**src/rtl/btn_debounce.sv**
```systemverilog
// Push-button synchronizer and counter-based debouncer giving press/release pulses and a clean level.
// Define BTN_AUTOREPEAT_EN to add auto-repeat press pulses (flagged on repeat_o) while the button is held.
module btn_debounce #(
    parameter int unsigned SYNC_STAGES     = 3,
    parameter int unsigned DEBOUNCE_CYCLES = 500000,
    parameter int unsigned REPEAT_DELAY    = 25000000,
    parameter int unsigned REPEAT_PERIOD   = 5000000
) (
    input  logic clk50_i,
    input  logic rstn_i,
    input  logic btn_i,
    output logic press_o,
    output logic release_o,
    output logic pressed_o,
    output logic repeat_o
);

    localparam int unsigned CNT_W = $clog2(DEBOUNCE_CYCLES + 1);
    // Entering a WAIT state already counts as the first stable sample, so the
    // accept point is one count early; a single-cycle filter still needs one WAIT cycle.
    localparam logic [CNT_W-1:0] CNT_LAST =
        CNT_W'((DEBOUNCE_CYCLES > 1) ? DEBOUNCE_CYCLES - 1 : 1);

    typedef enum logic [1:0] {
        IDLE,
        PRESS_WAIT,
        PRESSED,
        RELEASE_WAIT
    } state_t;

    logic [SYNC_STAGES-1:0] sync_q, sync_d;
    logic                   s;
    state_t                 state_q, state_d;
    logic [CNT_W-1:0]       cnt_q, cnt_d;
    logic                   press_q, press_d;
    logic                   release_q, release_d;
    logic                   pressed_q, pressed_d;
    logic                   acc_press;

    assign sync_d = {sync_q[SYNC_STAGES-2:0], btn_i};
    assign s      = sync_q[SYNC_STAGES-1];

    always_comb begin
        state_d   = state_q;
        cnt_d     = cnt_q;
        acc_press = 1'b0;
        release_d = 1'b0;
        pressed_d = pressed_q;
        case (state_q)
            IDLE: begin
                if (s) begin
                    state_d = PRESS_WAIT;
                    cnt_d   = CNT_W'(1);
                end
            end
            PRESS_WAIT: begin
                if (!s) begin
                    state_d = IDLE;
                    cnt_d   = '0;
                end else if (cnt_q == CNT_LAST) begin
                    state_d   = PRESSED;
                    cnt_d     = '0;
                    acc_press = 1'b1;
                    pressed_d = 1'b1;
                end else begin
                    cnt_d = cnt_q + CNT_W'(1);
                end
            end
            PRESSED: begin
                if (!s) begin
                    state_d = RELEASE_WAIT;
                    cnt_d   = CNT_W'(1);
                end
            end
            RELEASE_WAIT: begin
                if (s) begin
                    state_d = PRESSED;
                    cnt_d   = '0;
                end else if (cnt_q == CNT_LAST) begin
                    state_d   = IDLE;
                    cnt_d     = '0;
                    release_d = 1'b1;
                    pressed_d = 1'b0;
                end else begin
                    cnt_d = cnt_q + CNT_W'(1);
                end
            end
            default: begin
                state_d = IDLE;
                cnt_d   = '0;
            end
        endcase
    end

`ifdef BTN_AUTOREPEAT_EN
    localparam int unsigned RPT_MAX = (REPEAT_DELAY > REPEAT_PERIOD) ? REPEAT_DELAY : REPEAT_PERIOD;
    localparam int unsigned RPT_W   = $clog2(RPT_MAX + 1);

    logic [RPT_W-1:0] rpt_q, rpt_d;
    logic             rpt_per_q, rpt_per_d;
    logic             repeat_q, repeat_d;
    logic [RPT_W-1:0] rpt_target;
    logic             rpt_fire;

    assign rpt_target = rpt_per_q ? RPT_W'(REPEAT_PERIOD) : RPT_W'(REPEAT_DELAY);

    // Timer only advances on cycles spent stably in PRESSED, so bounce in RELEASE_WAIT freezes it.
    always_comb begin
        rpt_d     = rpt_q;
        rpt_per_d = rpt_per_q;
        rpt_fire  = 1'b0;
        if (state_q == PRESSED && s) begin
            if (rpt_q + RPT_W'(1) == rpt_target) begin
                rpt_fire  = 1'b1;
                rpt_d     = '0;
                rpt_per_d = 1'b1;
            end else begin
                rpt_d = rpt_q + RPT_W'(1);
            end
        end
        if (acc_press || release_d) begin
            rpt_d     = '0;
            rpt_per_d = 1'b0;
        end
        press_d  = acc_press | rpt_fire;
        repeat_d = rpt_fire;
    end

    always_ff @(posedge clk50_i or negedge rstn_i) begin
        if (!rstn_i) begin
            rpt_q     <= '0;
            rpt_per_q <= 1'b0;
            repeat_q  <= 1'b0;
        end else begin
            rpt_q     <= rpt_d;
            rpt_per_q <= rpt_per_d;
            repeat_q  <= repeat_d;
        end
    end

    assign repeat_o = repeat_q;
`else
    assign press_d  = acc_press;
    assign repeat_o = 1'b0;
`endif

    always_ff @(posedge clk50_i or negedge rstn_i) begin
        if (!rstn_i) begin
            sync_q    <= '0;
            state_q   <= IDLE;
            cnt_q     <= '0;
            press_q   <= 1'b0;
            release_q <= 1'b0;
            pressed_q <= 1'b0;
        end else begin
            sync_q    <= sync_d;
            state_q   <= state_d;
            cnt_q     <= cnt_d;
            press_q   <= press_d;
            release_q <= release_d;
            pressed_q <= pressed_d;
        end
    end

    assign press_o   = press_q;
    assign release_o = release_q;
    assign pressed_o = pressed_q;

endmodule

```
**config.mk**
```make
export PLATFORM = ihp-sg13g2
export DESIGN_NAME = btn_debounce
export DESIGN_NICKNAME = d
export VERILOG_FILES = /design/src/rtl/btn_debounce.sv
export SDC_FILE = /design/constraint.sdc
export NUM_CORES = 1
export LEC_CHECK = 0
export BUFFER_PORTS_ARGS = -buffer_cell sg13g2_buf_1
export CAP_MARGIN = 0
export CORE_MARGIN = 18
export CORE_UTILIZATION = 61
export CTS_BUF_LIST = sg13g2_buf_8
export CTS_CLUSTER_SIZE = 5
export DETAILED_ROUTE_END_ITERATION = 8
export GPL_ROUTABILITY_DRIVEN = 0
export MAX_ROUTING_LAYER = Metal4
export PLACE_DENSITY = 0.87
export SETUP_SLACK_MARGIN = 0.02
export SYNTH_ARGS = -nofsm -noshare
export SYNTH_HDL_FRONTEND = slang
export SYNTH_SLANG_ARGS = --single-unit
```
**constraint.sdc**
```tcl
create_clock -name clk50_i -period 1.7 [get_ports clk50_i]
set_input_delay 0.255 -clock clk50_i [delete_from_list [all_inputs] [get_ports clk50_i]]
set_output_delay 0.255 -clock clk50_i [all_outputs]
set_load 0.005 [all_outputs]
```
==> metrics.txt, run 1 <==
status finished, final reports clean; clock sinks 27; Final Max Tran Viols 0; Distinct cells, synth 25; largest family of logic cells by synthesized area simple AND/OR/NAND/NOR gates; ANT cells 0; post-layout net count 170; crit-path max FO 8; total CTS buffers 5; antenna violations before repair 0; Top FF cell, synth dfrbpq_1; crit path to cnt_q[15]; Max-Cap Viols 0; # DRC 0; first-pass GRT wire length 6930 um; Post-Syn Instances 152; XOR/XNOR Fraction of Synth Area 4.69%; Syn Nets 155; Synth area leaders dfrbpq_1, o21ai_1, a21oi_1, nand2_1, nand4_1; r2r setup slk 0.35 ns; syn avg cell area 16.3 um2; Yosys reg bits 27; Crit Path Class register to register; complex-gate fraction of the synthesized area 12.4%; placed inst area 2540 um2; Slew HR 86.3%; first drt pass iteration count 4; wire per inst 24.1 um; mux cell area share after synthesis 0%; GRT overflow 0; Hold Fails Final Rpt 0; CP max stage cell nand4_1; post-synthesis sequential area ratio 53.4%; worst path required time 1.72 ns; final setup fails 0; Max Freq 740 MHz; dpl cells 160; Yosys top cell area share 53.4%; post-route cell area 2660 um2; maximum VDD drop 3390 uV; simple logic cell fraction of the synthesized area 25.7%; post-CTS sizing 0; Synth top cells by count dfrbpq_1, o21ai_1, nand2_1; Worst Setup End Kind register; Initial Utilization 64.6%; worst setup path start cnt_q[0]; Power per Cell Area 484 nW/um2; Synth Cell Area 2480 um2; critical path launch point type register; CTS hold repair buffers 0; non-filler cells, final 166; row count 16; max-fanout violation count 0; worst r2r dst cnt_q[15]; Taps Inserted 0; period utilization 79.5%; Clock transition at path regs 0.03 ns; Root Buffer buf_8; die area 9940 um2; Syn-to-layout area delta 7.40%; core area 3830 um2; H-Tree Depth 2; Final Skew 0.00313 ns; RSZ-0062 raised after global routing no; CP arrival 1.37 ns; share of cells above drive strength 1 4.22%; setup bufs post-CTS 0; grt Metal2 use 16.7%; Routed Antenna Nets 0; die height 99.7 um; global route hottest layer Metal2; via count 1,164; Max Root-Sink Buffers 2; port buffer count 5; R2R cell count 5; Leakage 85.7 nW; YS warnings 1; r2r startpoint cnt_q[0]; GRT Total Usage 9.04%; CTS tree built; min-delay worst type register to register; Setup TNS 0 ns; Die X 99.7 um; Yosys top cell by area dfrbpq_1; grt Metal4 use 0.303%; first-iteration detailed-routing DRC count 140; Worst Tran Pin Value 0.343 ns; # IOs 7; largest net degree at the start of global routing 9; Detailed Place HPWL 2930 um; Clock Latency Late Sink 0.15 ns; CP peak stage delay 0.27 ns; drt total wl 4000 um; minimum clock period 1.35 ns; most frequent cell after synthesis dfrbpq_1; Fill cells 183; vias per inst 7.01; vias in the first global route 1,187; crit path cell chain and4_1, and2_1, nand4_1, a21oi_1, nor2_1; Metal3 Usage GRT 9.87%
[cell type report]
type / instances / area (um2) / area share, %
clock inverters: 1 / 5.44 / 0.205
tie cells: 1 / 7.26 / 0.273
repair buffers: 14 / 103 / 3.89
inverters: 8 / 43.5 / 1.64
flip-flops and latches: 27 / 1320 / 49.7
clock buffers: 5 / 118 / 4.43
multi-input cells: 110 / 1060 / 39.8
[power by group]
| part | internal, W | total [W] | switching [W] |
|---|---|---|---|
| Sequential | 0.000869 | 0.000879 | 0.00000943 |
| Clock | 0.000219 | 0.000370 | 0.000151 |
| Combinational | 0.0000114 | 0.0000392 | 0.0000279 |
| Total | 0.00110 | 0.00129 | 0.000188 |
[flip-flops by register name (all words and copies together), names as in the netlist]
| signal | count |
|---|---|
| cnt_q | 19 |
| pressed_o | 1 |
| press_o | 1 |
| release_o | 1 |
| state_q | 2 |
| sync_q | 3 |
[worst max-delay path, delay by kind of cell (launching register included)]
kind / cells / cell delay (ns)
and+or+nand+nor: 4 / 0.77
AOI/OAI and AO/OA: 1 / 0.21
DFF: 1 / 0.25
[placed cells by master, fill, tap and decap left out, types with 2 or more instances in the layout]
master / Yosys / layout
a21oi_1: 13 / 13
a22oi_1: 2 / 2
and2_1: 5 / 5
buf_1: 6 / 13
buf_8: 0 / 5
dfrbpq_1: 27 / 27
inv_1: 8 / 9
nand2_1: 16 / 16
nand2b_1: 5 / 5
nand3_1: 6 / 6
nand4_1: 9 / 9
nor2_1: 11 / 11
nor3_1: 5 / 5
nor4_1: 4 / 4
o21ai_1: 17 / 17
or4_1: 2 / 2
xnor2_1: 2 / 2
xor2_1: 6 / 6
[how the worst min path moves through the flow]
stage              start         to  slack [ns]  depth (start not counted)
6_report       sync_q[1]  sync_q[2]        0.19                          0
5_1_grt            btn_i  sync_q[0]        0.19                          1
4_1_cts            btn_i  sync_q[0]        0.19                          1
3_5_place_dp   sync_q[0]  sync_q[1]        0.19                          0
3_3_place_gp   sync_q[1]  sync_q[2]        0.18                          0
2_1_floorplan  sync_q[0]  sync_q[1]        0.18                          0
[logic make-up after synthesis]
family                    after synthesis
DFF                                    27
and+or+nand+nor                        69
other                                   1
AOI/OAI and AO/OA                      33
buffers and inverters                  14
xor gates and xnor gates                8
[per-stage QoR]
stage          hold WS (ns)  worst slack, ns  util, %  total power (W)
5_1_grt               0.188            0.233     69.4          0.00132
2_1_floorplan         0.184            0.450        -         0.000907
3_3_place_gp          0.184            0.402     66.2         0.000923
3_5_place_dp          0.190            0.391     66.2         0.000925
6_report              0.195            0.349     69.4          0.00129
4_1_cts               0.193            0.373     69.4          0.00129
[metal layers]
metal | share of wire, % | wire [um]
Metal5 | 0 | 0
Metal4 | 6.5 | 259
Metal3 | 43 | 1720
Metal2 | 50 | 2010
(Power assumes the default switching activity.)
==> inputs of run 2 (changes only) <==
Settings changed: CORE_UTILIZATION 61 to 55, PLACE_DENSITY 0.87 to 0.83.
Clock period 1.7 ns to 1.2 ns, I/O delays scaled along.
==> run 2 against run 1 <==
- the flow now finishes with violations (negative setup slack)
- die area increased by 6.9%
- maximum frequency grew 12%
- non-clock buffer count up 35
- setup slack worse by 0.36 ns
- sequential share of layout area is 6.1 points lower
- global-route usage is 0.20 points higher
- final cell count grew 22%
- via count grew 20%
==> metrics.txt, run 2 (same netlist as run 1, synthesis figures left out) <==
Setup TNS -0.0123 ns; post-route cell area 3080 um2; first drt pass iteration count 4; # IOs 7; crit-path max FO 6; Max-Cap Viols 0; max-fanout violation count 0; CTS hold repair buffers 0; GRT Total Usage 9.24%; row count 17; Hold Fails Final Rpt 0; max reg flops 19; share of cells above drive strength 1 19.7%; Final Max Tran Viols 0; Routed Antenna Nets 0; largest registers cnt_q x19, sync_q x3, state_q x2; antenna violations before repair 0; Largest Register cnt_q; CTS tree built; Clock transition at path regs 0.03 ns; most frequent cells in the layout buf_1, o21ai_1, dfrbpq_1; Max Root-Sink Buffers 2; Final Skew 0.00395 ns; # DRC 0; clock sinks 27; WL Metal4 340 um; Worst Tran Pin Value 0.238 ns; grt Metal4 use 0.277%; Die X 103 um; Worst Setup End Kind register; vias per inst 6.86; Slew HR 90.5%; die area 10,600 um2; Clock Latency Late Sink 0.15 ns; port buffer count 5; minimum clock period 1.21 ns; grt Metal2 use 18.4%; Leakage 97.5 nW; WL Metal3 1990 um; Power per Cell Area 613 nW/um2; RSZ-0062 raised after global routing yes; largest net degree at the start of global routing 9; status finished with violations; Max Freq 826 MHz; total CTS buffers 5; Detailed Place HPWL 3190 um; H-Tree Depth 2; min-delay worst type input port to register; first-pass GRT wire length 7820 um; first-iteration detailed-routing DRC count 112; crit path cell chain buf_8, and4_2, and2_1, nand4_1, buf_1, a21oi_2, nor2_1; maximum VDD drop 8790 uV; commonest non-fill, non-tap cell in the layout buf_1; CP arrival 1.24 ns; drt total wl 5160 um; vias in the first global route 1,250; CP peak stage delay 0.24 ns; Place WS -0.0298 ns; Syn-to-layout area delta 24.3%; CP max stage cell and4_2; critical path launch point type register; failing checks negative setup slack; Setup WS post-layout -0.0101 ns; wl on Metal2 2830 um; post-layout net count 205; Crit Path Class register to register; GRT overflow 0; final setup fails 2; ANT cells 0; Initial Utilization 57.8%; Root Buffer buf_8; placed inst area 2630 um2; die height 103 um; core area 4290 um2; global route hottest layer Metal2; via count 1,393; period utilization 101%; Taps Inserted 0; Metal3 Usage GRT 9.13%; worst path required time 1.23 ns; wire per inst 25.4 um
## run 2: cell count changes in the layout (fill, tap and decap cells not counted), sizes merged
cell  change
inv       +2
buf      +35
## run 2: area by class of cell
class                           instances  area (um2)
Clock buffer                            5         118
Clock inverter                          3        16.3
Fill cell                             177        1210
Inverter                                8        43.5
Multi-Input combinational cell        110        1110
Sequential cell                        27        1340
Tie cell                                1        7.26
Timing Repair Buffer                   49         437
## run 2: path summary, 6_finish.rpt
| check | cells after the start | slack (ns) | start | to |
|---|---|---|---|---|
| max | 7 | -0.01 | cnt_q[3] | cnt_q[15] |
| min | 1 | 0.11 | btn_i | sync_q[0] |
| max reg2reg | 7 | -0.01 | cnt_q[3] | cnt_q[15] |
| min reg2reg | 0 | 0.20 | sync_q[0] | sync_q[1] |
| max in group asynchronous | 2 | 0.55 | rstn_i | cnt_q[1] |
| min in group asynchronous | 1 | 0.34 | rstn_i | cnt_q[18] |
## run 2: stage by stage
step / instances / util [%] / hold WS, ns / power, W
3_5_place_dp: 170 / 61.3 / 0.192 / 0.00132
4_1_cts: 190 / 67.1 / 0.110 / 0.00187
6_report: 203 / 71.8 / 0.114 / 0.00189
3_3_place_gp: 170 / 61.3 / 0.187 / 0.00131
5_1_grt: 203 / 71.8 / 0.107 / 0.00193
2_1_floorplan: 152 / - / 0.184 / 0.00129
## run 2: worst max-delay path, delay by kind of cell, from the launching register on
| kind | cells | cell delay (ns) |
|---|---|---|
| buf+inv | 2 | 0.20 |
| compound gates | 1 | 0.10 |
| simple gates | 4 | 0.59 |
| flops | 1 | 0.20 |
## run 2: report_power, final
group          internal, W  switching (W)
clock network     0.000316       0.000231
logic            0.0000401      0.0000545
registers          0.00124     0.00000987
total              0.00159       0.000295
## run 2: metal layers
metal	vias up	part of all wire, %
Metal1	651	-
Metal2	661	55
Metal3	81	39
Metal4	0	6.6
Metal5	-	0
## run 2: timing repair
item                                    4_1_cts  5_1_grt
pin swaps                                     5       16
gates resized for setup                       6       21
endpoints found under the setup margin        8       16
setup buffers                                12       14
==> inputs of run 3 (changes only) <==
Settings changed: CELL_PAD_IN_SITES_DETAIL_PLACEMENT set to 0, CELL_PAD_IN_SITES_GLOBAL_PLACEMENT set to 2, CORE_UTILIZATION 55 to 37, PLACE_DENSITY 0.83 to 0.82.
==> run 3 against run 2 <==
- the run now ends clean
- wire length fell by 12%
- core utilization fell by 26 points
- via count fell by 11%
- clock skew barely moved
- final area fell by 3.7%
- sequential share of layout area rose by 1.7 points
- highest routed layer unchanged
- register-to-register slack improved by 0.08 ns
- maximum frequency rose by 7.2%
- setup slack improved by 0.082 ns
==> metrics.txt, run 3 (same netlist as run 1, synthesis figures left out) <==
status finished, final reports clean; CP peak stage delay 0.20 ns; Hold Fails Final Rpt 0; Max-Cap Viols 0; Syn-to-layout area delta 19.8%; placed inst area 2670 um2; GRT Total Usage 6.50%; critical path launch point type register; Final Max Tran Viols 0; die area 13,900 um2; share of cells above drive strength 1 17.2%; ANT cells 0; period utilization 94.0%; post-layout net count 200; CTS tree built; first drt pass iteration count 4; R2R cell count 7; worst setup path start cnt_q[3]; via count 1,244; Crit Path Class register to register; Max Freq 886 MHz; CP max stage cell dfrbpq_2; Clock Latency Late Sink 0.15 ns; Die X 118 um; Bufs and invs on worst path 2; CP arrival 1.15 ns; post-route cell area 2970 um2; Worst Tran Pin Value 0.228 ns; crit path to cnt_q[17]; Leakage 230 nW; die height 118 um; port buffer count 5; Max Root-Sink Buffers 2; max-fanout violation count 0; Clock transition at path regs 0.03 ns; largest net degree at the start of global routing 9; # IOs 7; maximum VDD drop 9420 uV; Power per Cell Area 627 nW/um2; Final Skew 0.00417 ns; worst r2r dst cnt_q[17]; total CTS buffers 5; r2r startpoint cnt_q[3]; first-pass GRT wire length 7260 um; antenna violations before repair 0; RSZ-0062 raised after global routing yes; Slew HR 90.9%; largest registers cnt_q x19, sync_q x3, state_q x2; GRT overflow 0; vias in the first global route 1,197; Fill cells 394; worst path required time 1.23 ns; vias per inst 6.28; crit-path max FO 7; crit path cell chain nand4_1, buf_2, nor4_2, buf_2, nand4_1, xor2_1, nor2_1; final setup fails 0; Largest Register cnt_q; Taps Inserted 0; first-iteration detailed-routing DRC count 61; Initial Utilization 38.5%; Crit. path cell count 7; clock sinks 27; commonest non-fill, non-tap cell in the layout buf_1; Top delay family on crit path simple AND/OR/NAND/NOR gates; drt total wl 4560 um; wire per inst 23.0 um; Routed Antenna Nets 0; CTS hold repair buffers 0; Detailed Place HPWL 3300 um; most frequent cells in the layout buf_1, o21ai_1, dfrbpq_1; r2r setup slk 0.07 ns; max reg flops 19; min-delay worst type input port to register; H-Tree Depth 2; row count 21; overall power 0.00186 W; Root Buffer buf_8; minimum clock period 1.13 ns; # DRC 0; core area 6440 um2; Worst Setup End Kind register
==> run 3: cell types whose count changed in the layout (fill, tap and decap cells not counted), sizes merged <==
cell / delta
buf: -5
==> run 3: layout make-up <==
cell class / count / area [um2] / area share, %
Clock buffer: 5 / 118 / 3.98
Clock inverter: 3 / 16.3 / 0.550
Inverter: 8 / 45.4 / 1.53
Multi-Input combinational cell: 110 / 1100 / 37.0
Sequential cell: 27 / 1340 / 45.3
Tie cell: 1 / 7.26 / 0.245
Timing Repair Buffer: 44 / 339 / 11.4
==> run 3: worst min path at each step <==
stage                   start  slack, ns  cells past startpoint         to
floorplan           sync_q[0]       0.18                      0  sync_q[1]
global placement    sync_q[1]       0.18                      0  sync_q[2]
detailed placement  sync_q[0]       0.18                      0  sync_q[1]
CTS                     btn_i       0.11                      1  sync_q[0]
global route            btn_i       0.11                      1  sync_q[0]
finish                  btn_i       0.12                      1  sync_q[0]
==> run 3: layer usage <==
metal	track usage (%)	share of wire, %	wire, um
Metal5	-	0	0
Metal4	0	3.0	136
Metal3	7.25	44	1990
Metal2	12.0	53	2430
==> run 3: timing repair <==
item | 4_1_cts | 5_1_grt
gates resized for setup | 1 | 20
pin swaps | 1 | 8
setup endpoints to repair | 7 | 16
setup buffers | 1 | 12
==> run 3: where the power goes <==
group          internal [W]  total (W)  switching [W]
logic             0.0000280  0.0000786      0.0000506
clock network      0.000316   0.000538       0.000222
registers           0.00124    0.00124     0.00000908
total               0.00158    0.00186       0.000282
==> run 3: stage by stage <==
| stage | setup slack [ns] | instances | utilization (%) | hold WS (ns) | setup TNS (ns) |
|---|---|---|---|---|---|
| global route | 0.00870 | 198 | 46.1 | 0.108 | 0 |
| finish | 0.0717 | 198 | 46.1 | 0.117 | 0 |
| CTS | 0.0138 | 186 | 43.8 | 0.114 | 0 |
| global placement | 0.0170 | 177 | 41.5 | 0.184 | 0 |
| floorplan | -0.00369 | 152 | - | 0.184 | -0.00595 |
| detailed placement | -0.0346 | 177 | 41.5 | 0.184 | -0.0909 |
